`src/rtl/predecode_fifo_if.sv`:
```
// Shared predecode types plus the fetch/issue-side bus of predecode_fifo.
// The master modport is the fetch/issue side; the slave modport is the queue itself.
package predecode_pkg;

    typedef enum logic [2:0] {
        B_INVA = 3'd0,
        B_EQNE = 3'd1,
        B_LTGE = 3'd2,
        B_JUMP = 3'd3,
        B_JREG = 3'd4
    } branch_type_e;

    typedef struct packed {
        logic [31:0]  instr;
        logic [31:0]  pc;
        branch_type_e btype;
        logic         is_branch;
        logic         is_link;
        logic         is_hilo;
        logic         is_delay_slot;
    } entry_t;

    // The delay-slot tag depends on neighbouring lanes, so the caller fills it in.
    function automatic entry_t predecode(input logic [31:0] instr, input logic [31:0] pc);
        entry_t     e;
        logic [5:0] op;
        logic [4:0] rt;
        logic [5:0] fn;
        op = instr[31:26];
        rt = instr[20:16];
        fn = instr[5:0];
        e        = '0;
        e.instr  = instr;
        e.pc     = pc;
        e.btype  = B_INVA;
        if (op[5:2] == 4'b0001) begin
            e.is_branch = 1'b1;
            e.btype     = B_EQNE;
        end else if (op == 6'b000001 && rt[3:1] == 3'b000) begin
            e.is_branch = 1'b1;
            e.btype     = B_LTGE;
            e.is_link   = rt[4];
        end else if (op[5:1] == 5'b00001) begin
            e.is_branch = 1'b1;
            e.btype     = B_JUMP;
            e.is_link   = op[0];
        end else if (op == 6'b000000 && fn[5:1] == 5'b00100) begin
            e.is_branch = 1'b1;
            e.btype     = B_JREG;
            e.is_link   = fn[0];
        end
        e.is_hilo = (op == 6'b000000 && (fn[5:2] == 4'b0100 || fn[5:2] == 4'b0110)) ||
                    (op == 6'b011100 && fn[5:3] == 3'b000 &&
                     fn[2:0] inside {3'b000, 3'b001, 3'b010, 3'b100, 3'b101});
        return e;
    endfunction

endpackage

interface predecode_fifo_if #(
    parameter int DEPTH     = 8,
    parameter int IN_WIDTH  = 2,
    parameter int OUT_WIDTH = 2
);
    logic                           flush;
    logic [IN_WIDTH-1:0]            in_valid;
    logic [32*IN_WIDTH-1:0]         in_instr;
    logic [32*IN_WIDTH-1:0]         in_pc;
    logic                           in_ready;
    logic [OUT_WIDTH-1:0]           out_valid;
    logic [32*OUT_WIDTH-1:0]        out_instr;
    logic [32*OUT_WIDTH-1:0]        out_pc;
    logic [3*OUT_WIDTH-1:0]         out_branch_type;
    logic [OUT_WIDTH-1:0]           out_is_branch;
    logic [OUT_WIDTH-1:0]           out_is_link;
    logic [OUT_WIDTH-1:0]           out_is_hilo;
    logic [OUT_WIDTH-1:0]           out_is_delay_slot;
    logic [$clog2(OUT_WIDTH+1)-1:0] out_pop;
    logic [$clog2(DEPTH+1)-1:0]     count;

    modport master (
        output flush, in_valid, in_instr, in_pc, out_pop,
        input  in_ready, out_valid, out_instr, out_pc, out_branch_type,
               out_is_branch, out_is_link, out_is_hilo, out_is_delay_slot, count
    );

    modport slave (
        input  flush, in_valid, in_instr, in_pc, out_pop,
        output in_ready, out_valid, out_instr, out_pc, out_branch_type,
               out_is_branch, out_is_link, out_is_hilo, out_is_delay_slot, count
    );
endinterface

```
`src/rtl/predecode_fifo.sv`:
```
// Predecoding circular queue between fetch and issue: up to IN_WIDTH pushes and
// OUT_WIDTH presented head entries per cycle, with pop-count handshake and flush.
module predecode_fifo
    import predecode_pkg::*;
#(
    parameter int DEPTH     = 8,
    parameter int IN_WIDTH  = 2,
    parameter int OUT_WIDTH = 2
) (
    input  logic              clk,
    input  logic              rst,
    predecode_fifo_if.slave   bus
);

    localparam int AW = $clog2(DEPTH);
    localparam int CW = $clog2(DEPTH + 1);
    localparam int PW = $clog2(OUT_WIDTH + 1);

    entry_t          mem_q [DEPTH];
    logic [AW-1:0]   head_q, head_d;
    logic [AW-1:0]   tail_q, tail_d;
    logic [CW-1:0]   count_q, count_d;
    logic            prev_branch_q, prev_branch_d;

    entry_t          lane_e [IN_WIDTH];
    entry_t          head_e [OUT_WIDTH];
    logic [CW-1:0]   push_cnt;
    logic            last_branch;
    logic            push_en;
    logic            valid_chain;
    logic [OUT_WIDTH-1:0] out_valid_w;
    logic [PW-1:0]   valid_cnt;

    // A pop in the same cycle is deliberately not credited toward readiness.
    assign bus.in_ready = (CW'(DEPTH) - count_q) >= CW'(IN_WIDTH);
    assign push_en      = bus.in_ready && (|bus.in_valid) && !bus.flush;
    assign bus.count    = count_q;

    always_comb begin
        push_cnt    = '0;
        last_branch = prev_branch_q;
        for (int i = 0; i < IN_WIDTH; i++) begin
            lane_e[i] = predecode(bus.in_instr[32*i +: 32], bus.in_pc[32*i +: 32]);
        end
        lane_e[0].is_delay_slot = prev_branch_q;
        for (int i = 1; i < IN_WIDTH; i++) begin
            lane_e[i].is_delay_slot = lane_e[i-1].is_branch;
        end
        for (int i = 0; i < IN_WIDTH; i++) begin
            if (bus.in_valid[i]) begin
                push_cnt    = push_cnt + CW'(1);
                last_branch = lane_e[i].is_branch;
            end
        end
    end

    always_comb begin
        head_d        = head_q;
        tail_d        = tail_q;
        count_d       = count_q;
        prev_branch_d = prev_branch_q;
        if (bus.flush) begin
            head_d        = '0;
            tail_d        = '0;
            count_d       = '0;
            prev_branch_d = 1'b0;
        end else begin
            head_d  = head_q + AW'(bus.out_pop);
            count_d = count_q - CW'(bus.out_pop);
            if (push_en) begin
                tail_d        = tail_q + AW'(push_cnt);
                count_d       = count_d + push_cnt;
                prev_branch_d = last_branch;
            end
        end
    end

    always_ff @(posedge clk or posedge rst) begin
        if (rst) begin
            head_q        <= '0;
            tail_q        <= '0;
            count_q       <= '0;
            prev_branch_q <= 1'b0;
            // NOTE: storage is cleared here so every out_* field reads zero straight out of reset.
            for (int i = 0; i < DEPTH; i++) begin
                mem_q[i] <= '0;
            end
        end else begin
            head_q        <= head_d;
            tail_q        <= tail_d;
            count_q       <= count_d;
            prev_branch_q <= prev_branch_d;
            if (push_en) begin
                for (int i = 0; i < IN_WIDTH; i++) begin
                    if (bus.in_valid[i]) begin
                        mem_q[tail_q + AW'(i)] <= lane_e[i];
                    end
                end
            end
        end
    end

    // A branch is held back until its delay slot is also in the queue.
    always_comb begin
        valid_chain           = 1'b1;
        out_valid_w           = '0;
        valid_cnt             = '0;
        bus.out_instr         = '0;
        bus.out_pc            = '0;
        bus.out_branch_type   = '0;
        bus.out_is_branch     = '0;
        bus.out_is_link       = '0;
        bus.out_is_hilo       = '0;
        bus.out_is_delay_slot = '0;
        for (int i = 0; i < OUT_WIDTH; i++) begin
            head_e[i]   = mem_q[head_q + AW'(i)];
            valid_chain = valid_chain && (count_q > CW'(i)) &&
                          !(head_e[i].is_branch && (count_q <= CW'(i + 1)));
            out_valid_w[i] = valid_chain;
            if (valid_chain) begin
                valid_cnt = valid_cnt + PW'(1);
            end
            bus.out_instr[32*i +: 32]     = head_e[i].instr;
            bus.out_pc[32*i +: 32]        = head_e[i].pc;
            bus.out_branch_type[3*i +: 3] = head_e[i].btype;
            bus.out_is_branch[i]          = head_e[i].is_branch;
            bus.out_is_link[i]            = head_e[i].is_link;
            bus.out_is_hilo[i]            = head_e[i].is_hilo;
            bus.out_is_delay_slot[i]      = head_e[i].is_delay_slot;
        end
        bus.out_valid = out_valid_w;
    end

    a_in_valid_contiguous : assert property (@(posedge clk) disable iff (rst)
        (bus.in_valid & (bus.in_valid + IN_WIDTH'(1))) == '0);

    a_pop_within_valid : assert property (@(posedge clk) disable iff (rst)
        bus.out_pop <= valid_cnt);

endmodule

```
`src/flat_wrapper.sv`:
```
// flat-port wrapper written by rule: the top's interface ports become plain ports
module predecode_fifo_flat import predecode_pkg::*;
#(
    parameter int DEPTH     = 8,
    parameter int IN_WIDTH  = 2,
    parameter int OUT_WIDTH = 2
)
  (clk, rst, bus_flush, bus_in_valid, bus_in_instr, bus_in_pc, bus_out_pop, bus_in_ready, bus_out_valid, bus_out_instr, bus_out_pc, bus_out_branch_type, bus_out_is_branch, bus_out_is_link, bus_out_is_hilo, bus_out_is_delay_slot, bus_count);
  predecode_fifo_if #(.DEPTH(DEPTH), .IN_WIDTH(IN_WIDTH), .OUT_WIDTH(OUT_WIDTH)) bus_i ();
  input  logic clk;
  input  logic rst;
  input wire logic [$bits(bus_i.flush)-1:0] bus_flush;
  input wire logic [$bits(bus_i.in_valid)-1:0] bus_in_valid;
  input wire logic [$bits(bus_i.in_instr)-1:0] bus_in_instr;
  input wire logic [$bits(bus_i.in_pc)-1:0] bus_in_pc;
  input wire logic [$bits(bus_i.out_pop)-1:0] bus_out_pop;
  output wire logic [$bits(bus_i.in_ready)-1:0] bus_in_ready;
  output wire logic [$bits(bus_i.out_valid)-1:0] bus_out_valid;
  output wire logic [$bits(bus_i.out_instr)-1:0] bus_out_instr;
  output wire logic [$bits(bus_i.out_pc)-1:0] bus_out_pc;
  output wire logic [$bits(bus_i.out_branch_type)-1:0] bus_out_branch_type;
  output wire logic [$bits(bus_i.out_is_branch)-1:0] bus_out_is_branch;
  output wire logic [$bits(bus_i.out_is_link)-1:0] bus_out_is_link;
  output wire logic [$bits(bus_i.out_is_hilo)-1:0] bus_out_is_hilo;
  output wire logic [$bits(bus_i.out_is_delay_slot)-1:0] bus_out_is_delay_slot;
  output wire logic [$bits(bus_i.count)-1:0] bus_count;
  assign bus_i.flush = bus_flush;
  assign bus_i.in_valid = bus_in_valid;
  assign bus_i.in_instr = bus_in_instr;
  assign bus_i.in_pc = bus_in_pc;
  assign bus_i.out_pop = bus_out_pop;
  assign bus_in_ready = bus_i.in_ready;
  assign bus_out_valid = bus_i.out_valid;
  assign bus_out_instr = bus_i.out_instr;
  assign bus_out_pc = bus_i.out_pc;
  assign bus_out_branch_type = bus_i.out_branch_type;
  assign bus_out_is_branch = bus_i.out_is_branch;
  assign bus_out_is_link = bus_i.out_is_link;
  assign bus_out_is_hilo = bus_i.out_is_hilo;
  assign bus_out_is_delay_slot = bus_i.out_is_delay_slot;
  assign bus_count = bus_i.count;
  predecode_fifo #(.DEPTH(DEPTH), .IN_WIDTH(IN_WIDTH), .OUT_WIDTH(OUT_WIDTH)) u_core (.clk(clk), .rst(rst), .bus(bus_i));
endmodule
```
`config.mk`:
```
export PLATFORM = ihp-sg13g2
export DESIGN_NAME = predecode_fifo_flat
export DESIGN_NICKNAME = d
export VERILOG_FILES = /design/src/rtl/predecode_fifo_if.sv /design/src/rtl/predecode_fifo.sv /design/src/flat_wrapper.sv
export SDC_FILE = /design/constraint.sdc
export NUM_CORES = 2
export LEC_CHECK = 0
export BUFFER_PORTS_ARGS = -buffer_cell sg13g2_buf_2
export CORE_MARGIN = 24
export CORE_UTILIZATION = 45
export DETAILED_ROUTE_END_ITERATION = 10
export PLACE_DENSITY = 0.66
export REMOVE_ABC_BUFFERS = 1
export SLEW_MARGIN = 15
export SYNTH_ARGS = -nofsm -noshare
export SYNTH_HDL_FRONTEND = slang
export SYNTH_SLANG_ARGS = --single-unit
```
`constraint.sdc`:
```
create_clock -name clk -period 10.1 [get_ports clk]
set_input_delay 1.01 -clock clk [delete_from_list [all_inputs] [get_ports clk]]
set_output_delay 1.01 -clock clk [all_outputs]
set_load 0.1 [all_outputs]
```
`ihp-sg13g2_excerpts/config.mk`:
```
# Excerpt of ihp-sg13g2/config.mk
# The design's config.mk overrides what is set with ?=.
export DONT_USE_CELLS += \
sg13g2_lgcp_1 \
sg13g2_sighold \
sg13g2_slgcp_1 \
sg13g2_dfrbp_2
export CORE_MARGIN ?= 17.5
export PLACE_DENSITY ?= 0.65
export MIN_ROUTING_LAYER    ?= Metal2
export MAX_ROUTING_LAYER    ?= Metal5
```
`ihp-sg13g2_excerpts/tech.lef`:
```
# Excerpt of ihp-sg13g2/lef/sg13g2_tech.lef
LAYER Metal1
  TYPE ROUTING ;
  DIRECTION HORIZONTAL ;
  PITCH 0.42 ;
  WIDTH 0.16 ;
END Metal1
LAYER Metal2
  TYPE ROUTING ;
  DIRECTION VERTICAL ;
  PITCH 0.48 ;
  WIDTH 0.20 ;
END Metal2
LAYER Metal3
  TYPE ROUTING ;
  DIRECTION HORIZONTAL ;
  PITCH 0.42 ;
  WIDTH 0.20 ;
END Metal3
LAYER Metal4
  TYPE ROUTING ;
  DIRECTION VERTICAL ;
  PITCH 0.48 ;
  WIDTH 0.20 ;
END Metal4
LAYER Metal5
  TYPE ROUTING ;
  DIRECTION HORIZONTAL ;
  PITCH 0.42 ;
  WIDTH 0.20 ;
END Metal5
# Excerpt of ihp-sg13g2/lef/sg13g2_stdcell.lef
SITE CoreSite
  CLASS CORE ;
  SIZE 0.48 BY 3.78 ;
END CoreSite
```
`ihp-sg13g2_excerpts/setRC.tcl`:
```
# Excerpt of ihp-sg13g2/setRC.tcl
# kohm/um and pF/um, for estimates until the routed wires are extracted.
set_layer_rc -layer Metal2 -resistance 2.53519E-03 -capacitance 1.69121E-04
set_layer_rc -layer Metal3 -resistance 1.54329E-03 -capacitance 1.82832E-04
set_layer_rc -layer Metal4 -resistance 6.31424E-04 -capacitance 1.66454E-04
set_layer_rc -layer Metal5 -resistance 6.84051E-04 -capacitance 8.57431E-05
set_wire_rc -signal -resistance 2.07259E-03 -capacitance 1.73072E-04
set_wire_rc -clock -resistance 2.48603E-03 -capacitance 1.44812E-04
```
`ihp-sg13g2_excerpts/cells.lib`:
```
/* An excerpt, not the whole library; the values are those that the flow read. Cells: for some kinds
   of gate, the type with the most instances after synthesis. It also covers part of the worst setup
   path after layout. Delay tables are given for some arcs of that path, cut to the rows and columns
   near its slews and loads. Where several tables fit an arc's edges, the slowest sets its delay;
   tables that set no delay on this path are left out. Other cells, attributes and tables are
   omitted. */
/* ihp-sg13g2/lib/sg13g2_stdcell_typ_1p20V_25C.lib */
library (sg13g2_stdcell_typ_1p20V_25C) {
  delay_model : table_lookup;
  capacitive_load_unit (1,pf);
  leakage_power_unit : "1pW";
  time_unit : "1ns";
  voltage_unit : "1V";
  nom_temperature : 25;
  nom_voltage : 1.2;
  operating_conditions (sg13g2_stdcell_typ_1p20V_25C) {
    process : 1;
    temperature : 25;
    voltage : 1.2;
  }
  lu_table_template (TIMING_DELAY_7x7ds1) {
    variable_1 : input_net_transition;
    variable_2 : total_output_net_capacitance;
  }
  cell (sg13g2_a22oi_1) {
    area : 10.8486;
    cell_leakage_power : 138.865;
    pin (Y) {
      direction : "output";
      function : "!((A1*A2)+(B1*B2))";
    }
    pin (A1) {
      direction : "input";
      capacitance : 0.00310361;
      rise_capacitance : 0.00308057;
      fall_capacitance : 0.00312665;
    }
    pin (A2) {
      direction : "input";
      capacitance : 0.00309569;
      rise_capacitance : 0.00314706;
      fall_capacitance : 0.00304433;
    }
    pin (B1) {
      direction : "input";
      capacitance : 0.00303787;
      rise_capacitance : 0.00317505;
      fall_capacitance : 0.0029007;
    }
    pin (B2) {
      direction : "input";
      capacitance : 0.00301539;
      rise_capacitance : 0.00307879;
      fall_capacitance : 0.002952;
    }
  }
  cell (sg13g2_buf_1) {
    area : 7.2576;
    pin (X) {
      direction : "output";
      function : "A";
      timing () {
        related_pin : "A";
        timing_sense : positive_unate;
        timing_type : combinational;
        cell_rise (TIMING_DELAY_7x7ds1) {
          index_1 ("0.3294, 0.6408");
          index_2 ("0.039, 0.0648, 0.108, 0.18");
          values ( \
            "0.246186, 0.317797, 0.437829, 0.63809", \
            "0.292117, 0.363637, 0.483223, 0.683356" \
          );
        }
      }
    }
    pin (A) {
      direction : "input";
      capacitance : 0.00226339;
      rise_capacitance : 0.00229273;
      fall_capacitance : 0.00223405;
    }
  }
  cell (sg13g2_buf_2) {
    area : 9.072;
    pin (X) {
      direction : "output";
      function : "A";
      timing () {
        related_pin : "A";
        timing_sense : positive_unate;
        timing_type : combinational;
        cell_fall (TIMING_DELAY_7x7ds1) {
          index_1 ("0.0186, 0.0966");
          index_2 ("0.078, 0.1296, 0.216");
          values ( \
            "0.157706, 0.215185, 0.311077", \
            "0.195372, 0.252816, 0.348678" \
          );
        }
      }
    }
    pin (A) {
      direction : "input";
      capacitance : 0.00261926;
      rise_capacitance : 0.002663;
      fall_capacitance : 0.00257552;
    }
  }
  cell (sg13g2_dfrbpq_1) {
    area : 48.9888;
    cell_leakage_power : 510.516;
    pin (Q) {
      direction : "output";
      function : "IQ";
      timing () {
        related_pin : "CLK";
        timing_sense : non_unate;
        timing_type : rising_edge;
        cell_rise (TIMING_DELAY_7x7ds1) {
          index_1 ("0.0186, 0.0966");
          index_2 ("0.039, 0.0648");
          values ( \
            "0.264872, 0.336742", \
            "0.303134, 0.374646" \
          );
        }
      }
    }
    pin (CLK) {
      direction : "input";
      capacitance : 0.00276968;
      rise_capacitance : 0.00296935;
      fall_capacitance : 0.00253673;
    }
    pin (D) {
      direction : "input";
      capacitance : 0.00141962;
      rise_capacitance : 0.00140953;
      fall_capacitance : 0.00142972;
    }
    pin (RESET_B) {
      direction : "input";
      capacitance : 0.00508666;
      rise_capacitance : 0.00509659;
      fall_capacitance : 0.00507838;
    }
    ff (IQ,IQN) {
      clear : "RESET_B'";
      clocked_on : "CLK";
      next_state : "D";
    }
  }
  cell (sg13g2_mux4_1) {
    area : 38.1024;
    pin (X) {
      direction : "output";
      function : "(A0*(!S0*!S1))+(A1*(S0*!S1))+(A2*(!S0*S1))+(A3*(S0*S1))";
      timing () {
        related_pin : "S0";
        timing_sense : negative_unate;
        timing_type : combinational;
        when : "(A2 * !A3 * S1)";
        cell_fall (TIMING_DELAY_7x7ds1) {
          index_1 ("0.174, 0.3294, 0.6408");
          index_2 ("0.001, 0.0234");
          values ( \
            "0.259685, 0.3404", \
            "0.296848, 0.377372", \
            "0.352369, 0.433161" \
          );
        }
      }
    }
    pin (A0) {
      direction : "input";
      capacitance : 0.0027824;
      rise_capacitance : 0.00282588;
      fall_capacitance : 0.00273892;
    }
    pin (A1) {
      direction : "input";
      capacitance : 0.00275974;
      rise_capacitance : 0.00280055;
      fall_capacitance : 0.00271894;
    }
    pin (A2) {
      direction : "input";
      capacitance : 0.00278105;
      rise_capacitance : 0.0028228;
      fall_capacitance : 0.0027393;
    }
    pin (A3) {
      direction : "input";
      capacitance : 0.00284281;
      rise_capacitance : 0.00288339;
      fall_capacitance : 0.00280222;
    }
    pin (S0) {
      direction : "input";
      capacitance : 0.00824878;
      rise_capacitance : 0.00983066;
      fall_capacitance : 0.0066669;
    }
    pin (S1) {
      direction : "input";
      capacitance : 0.00501805;
      rise_capacitance : 0.0050733;
      fall_capacitance : 0.0049628;
    }
  }
  cell (sg13g2_o21ai_1) {
    area : 9.072;
    cell_leakage_power : 126.64;
    pin (Y) {
      direction : "output";
      function : "!((A1+A2)*B1)";
    }
    pin (A1) {
      direction : "input";
      capacitance : 0.00337155;
      rise_capacitance : 0.00346418;
      fall_capacitance : 0.00327892;
    }
    pin (A2) {
      direction : "input";
      capacitance : 0.0033406;
      rise_capacitance : 0.00352754;
      fall_capacitance : 0.00315366;
    }
    pin (B1) {
      direction : "input";
      capacitance : 0.00320963;
      rise_capacitance : 0.00329962;
      fall_capacitance : 0.00311964;
    }
  }
  cell (sg13g2_xor2_1) {
    area : 14.5152;
    pin (X) {
      direction : "output";
      function : "(A^B)";
      timing () {
        related_pin : "A";
        timing_sense : positive_unate;
        timing_type : combinational;
        when : "!B";
        cell_rise (TIMING_DELAY_7x7ds1) {
          index_1 ("0.0966, 0.174, 0.3294");
          index_2 ("0.039, 0.0648, 0.108");
          values ( \
            "0.332504, 0.481608, 0.731002", \
            "0.356604, 0.505868, 0.755481", \
            "0.392365, 0.541445, 0.790967" \
          );
        }
      }
    }
    pin (A) {
      direction : "input";
      capacitance : 0.00574527;
      rise_capacitance : 0.00581365;
      fall_capacitance : 0.00567688;
    }
    pin (B) {
      direction : "input";
      capacitance : 0.00513561;
      rise_capacitance : 0.00521677;
      fall_capacitance : 0.00505445;
    }
  }
}
```
* The excerpt's cells in the synthesized netlist *
cells by type
  cell                           number  area (µm²)
  o21ai_1                        866     7856.4
  dfrbpq_1                       579     28364.5
  a22oi_1                        546     5923.3
  buf_1                          304     2206.3
  mux4_1                         142     5410.5
  buf_2                          133     1206.6
  xor2_1                         4       58.1
  types not in the excerpt (31)  1236    16697.9
  all cells                      3810    67723.6

* Cell delays on the worst setup path of the routed design *
Extracted parasitics: loads include the wires, and delays are computed at the effective capacitance, not at the whole load.

start of the path
  path type = flip-flop to output port
  launch clock arrival = 0.3320 ns

arcs
  cell      arc       transitions   wire delay to the input (ns)  input slew (ns)  fanout  output load (pF)  cell delay (ns)  output arrival (ns)
  dfrbpq_1  CLK to Q  rise to rise  0.0000                        0.0256           7       0.0536            0.3078           0.6398
  xor2_1    A to X    rise to rise  0.0001                        0.2216           4       0.0590            0.4823           1.1223
  buf_1     A to X    rise to rise  0.0003                        0.5063           8       0.1270            0.5139           1.6365
  buf_1     A to X    rise to rise  0.0024                        0.5183           7       0.1025            0.4459           2.0848
  buf_1     A to X    rise to rise  0.0080                        0.4201           8       0.0830            0.3799           2.4727
  mux4_1    S0 to X   rise to fall  0.0020                        0.3411           1       0.0065            0.3186           2.7933
  buf_2     A to X    fall to fall  0.0001                        0.0533           1       0.1039            0.2019           2.9953

at the end point
  arrival time = 2.9972 ns
  data required time = 9.0900 ns
  setup slack = 6.0928 ns

==> summary.txt <==
Status
  – Outcome: complete, but fails checks
  – Failing checks: max-fanout violations

Timing
  – Worst-Margin Slew: 754.6 ps
  – Setup Skew: 45.65 ps
  – Highest Clock Rate: 249.6 MHz
  – Max-fanout violation count: 1
  – Slew margin rel.: 69.90%
  – RSZ-0062 raised after global routing: false
  – Period utilization: 39.68%
  – Hold Fails Final Rpt: 0
  – Endpoints failing setup: 0
  – Setup TNS: 0 ps
  – Fin. max-slew vios: 0
  – Fin crit period: ~4000 ps
  – Worst hold slack: around 280 ps
  – Setup ws final: 6093 ps

Clock tree
  – CTS tree: done
  – Post-cts resize count: 0
  – Worst-Skew Late Latency: 380 ps
  – # H-tree levels: 4
  – Post-CTS setup buffers: 0
  – Clk sink count: 579
  – Post-CTS Hold Buffers: 0
  – CTS clock-pin slew for the worst setup and hold paths: 30 ps
  – CTS Buffer Depth: 3
  – Root buf cell: buf_16
  – Total CTS buffers: 90

Cells and area
  – Final cell count without fillers: 4223
  – Antenna cells: 0
  – Most frequent cells in the layout: o21ai_1 (866), buf_1 (664), dfrbpq_1 (579)
  – Share of layout cells above drive strength 1: between 9 and 10%
  – # nets final: 4352
  – Synth-to-layout area growth: 6.599%
  – Most common cell after layout, fill and taps aside: o21ai_1

Job
  – Number of max-cap violations: 0

Worst hold path
  – Depth of the worst hold-timing path: 2
  – Hold Path Class: flip-flop to flip-flop

Die
  – Well tap count: 0
  – Die height: 436 um
  – I/O pins: 284
  – Core ar.: ~0.15 mm^2
  – Die W: 436 um
  – DIE AREA: between 0.15 and 0.2 mm^2
  – Initial core utilization: between 40% and 50%
  – # rows: 101

GRT
  – Initial antenna violation count: 0
  – Vias in the first global route: 32640
  – First-pass GRT wire length: 256.3 mm
  – Largest net degree at the start of global routing: 17
  – Total track usage: 11.59%
  – GRT overflow: 0

Routing
  – WL Metal3: 83.06 mm
  – Vias: 32900
  – WL Metal4: 10.19 mm
  – Metal2 Wirelength: 82.29 mm
  – Residual DRC: 0
  – Via/cell ratio: 7.791
  – First-pass detailed-route iteration total: 5
  – Drt wl/cell: around 42 um
  – Initial drt markers: 2616
  – Drt total wl: ~180 mm
  – Antenna-violating nets left: 0

Pwr
  – Leakage dissipation: 5191 nW
  – Pwr Density: 145.1 mW/mm^2
  – Maximum VDD drop: 2.424 mV

Synth
  – Cell taking the most area after synthesis: dfrbpq_1
  – Avg Synthesized Cell Area: ~18 um^2
  – Yosys reg bits: 579
  – Mapped Cells: 3810
  – Register area share after synthesis: 41.88%
  – Yosys warnings: 1
  – Synth cell types: 38
  – Most used flip-flop cell after synthesis: dfrbpq_1
  – Area share of the largest cell type after synthesis: 41.88%
  – Post-Syn Area: 0.06774 mm^2
  – Main area contributors after synthesis: dfrbpq_1 (42%), o21ai_1 (12%), mux2_1 (11%), a22oi_1 (8.7%), mux4_1 (8.0%)

Setup path
  – WP data required: 9090 ps
  – Worst path max stage delay: 510 ps
  – Critical Path End Type: primary output
  – Critical Path AT: 3000 ps
  – Crit Path Class: flip-flop to primary output
  – CP max-delay cell: buf_1
  – Most used cell along the critical path: buf_1
  – Worst R2R Path Depth: 15
  – Worst Setup Start Kind: flip-flop
  – Worst Path Max Fanout: 8
  – Crit path cell chain: xor2_1, buf_1, buf_1, buf_1, mux4_1, buf_2

Place
  – HPWL after detailed placement: 136.3 mm
  – Buffers on Ports: approximately 280
  – GP Congestion: about 0.53
  – Post-Place Worst Slack: 6337 ps
  – Placed cells: 4125
## routing by layer
layer   vias up  share of wire [%]  global-route usage [%]
Metal1    15450                  -                       -
Metal2    15990                 47                   26.90
Metal3     1407                 47                   19.78
Metal4       55                5.8                  0.2777
Metal5        -               0.33                 0.05344
## cell usage after synthesis (41+ instances only)
cell type / count
a22oi_1: 546
mux2_1: 406
mux4_1: 142
o21ai_1: 866
buf_8: 62
buf_4: 115
buf_2: 133
buf_1: 304
nand3_1: 41
nor2_1: 49
nand2_1: 296
and2_1: 68
dfrbpq_1: 579
## cell type report
class                   count  area, um^2
repair buffers            947        7386
clock buffers              98        4445
multi-input cells        2575       31890
inverters                  24       130.6
fillers                  8394       75850
flip-flops and latches    579       28360
## per-stage QoR
step	power (W)	instance area [um^2]	utilization, %
6_report	0.01048	72210	48.77
5_1_grt	0.01085	72210	48.77
4_1_cts	0.01045	72210	48.77
3_5_place_dp	0.008327	67770	45.77
3_3_place_gp	0.008263	67770	45.77
2_1_floorplan	0.008172	60380	-
## critical path: cells and delay by family, from the launching register on
| kind | cells | cell delay, ps |
|---|---|---|
| buffers and inverters | 4 | 1540 |
| XOR/XNOR | 1 | 480 |
| multiplexers | 1 | 320 |
| flip-flops | 1 | 310 |
## sequential cells by signal, indices dropped and copies added (netlist names)
register and flops:
u_core.head_q 3, u_core.mem_q 568, u_core.prev_branch_q 1, u_core.tail_q 3, u_core.bus.count 4
## power by group
group	total, W	internal (W)	switching [W]
Clock	0.00215	0.00141	0.000735
Combinational	0.00368	0.00124	0.00244
Sequential	0.00465	0.00426	0.000389
Total	0.0105	0.00691	0.00357
## cells by family after synthesis
logic type	after synthesis	share of synthesized area (%)
buffers and inverters	656	11.06
XOR/XNOR	10	0.2143
flip-flops	579	41.88
AND/OR/NAND/NOR	567	7.027
AO/OA/AOI/OAI	1450	20.95
multiplexers	548	18.87
## path summary, 6_finish.rpt
| path | from | endpoint | slack (ps) |
|---|---|---|---|
| setup / recovery | u_core.head_q[2]$_DFF_PP0_ | bus_out_instr[54] | 6090 |
| hold / removal | u_core.mem_q[18]$_DFFE_PP0P_ | u_core.mem_q[18]$_DFFE_PP0P_ | 280 |
| setup reg to reg | u_core.bus.count[2]$_DFF_PP0_ | u_core.mem_q[124]$_DFFE_PP0P_ | 6900 |
| hold reg to reg | u_core.mem_q[18]$_DFFE_PP0P_ | u_core.mem_q[18]$_DFFE_PP0P_ | 280 |
| max in group asynchronous | rst | u_core.mem_q[461]$_DFFE_PP0P_ | 7280 |
| min in group asynchronous | rst | u_core.mem_q[56]$_DFFE_PP0P_ | 1100 |
Power figures use the tool's default switching activity.
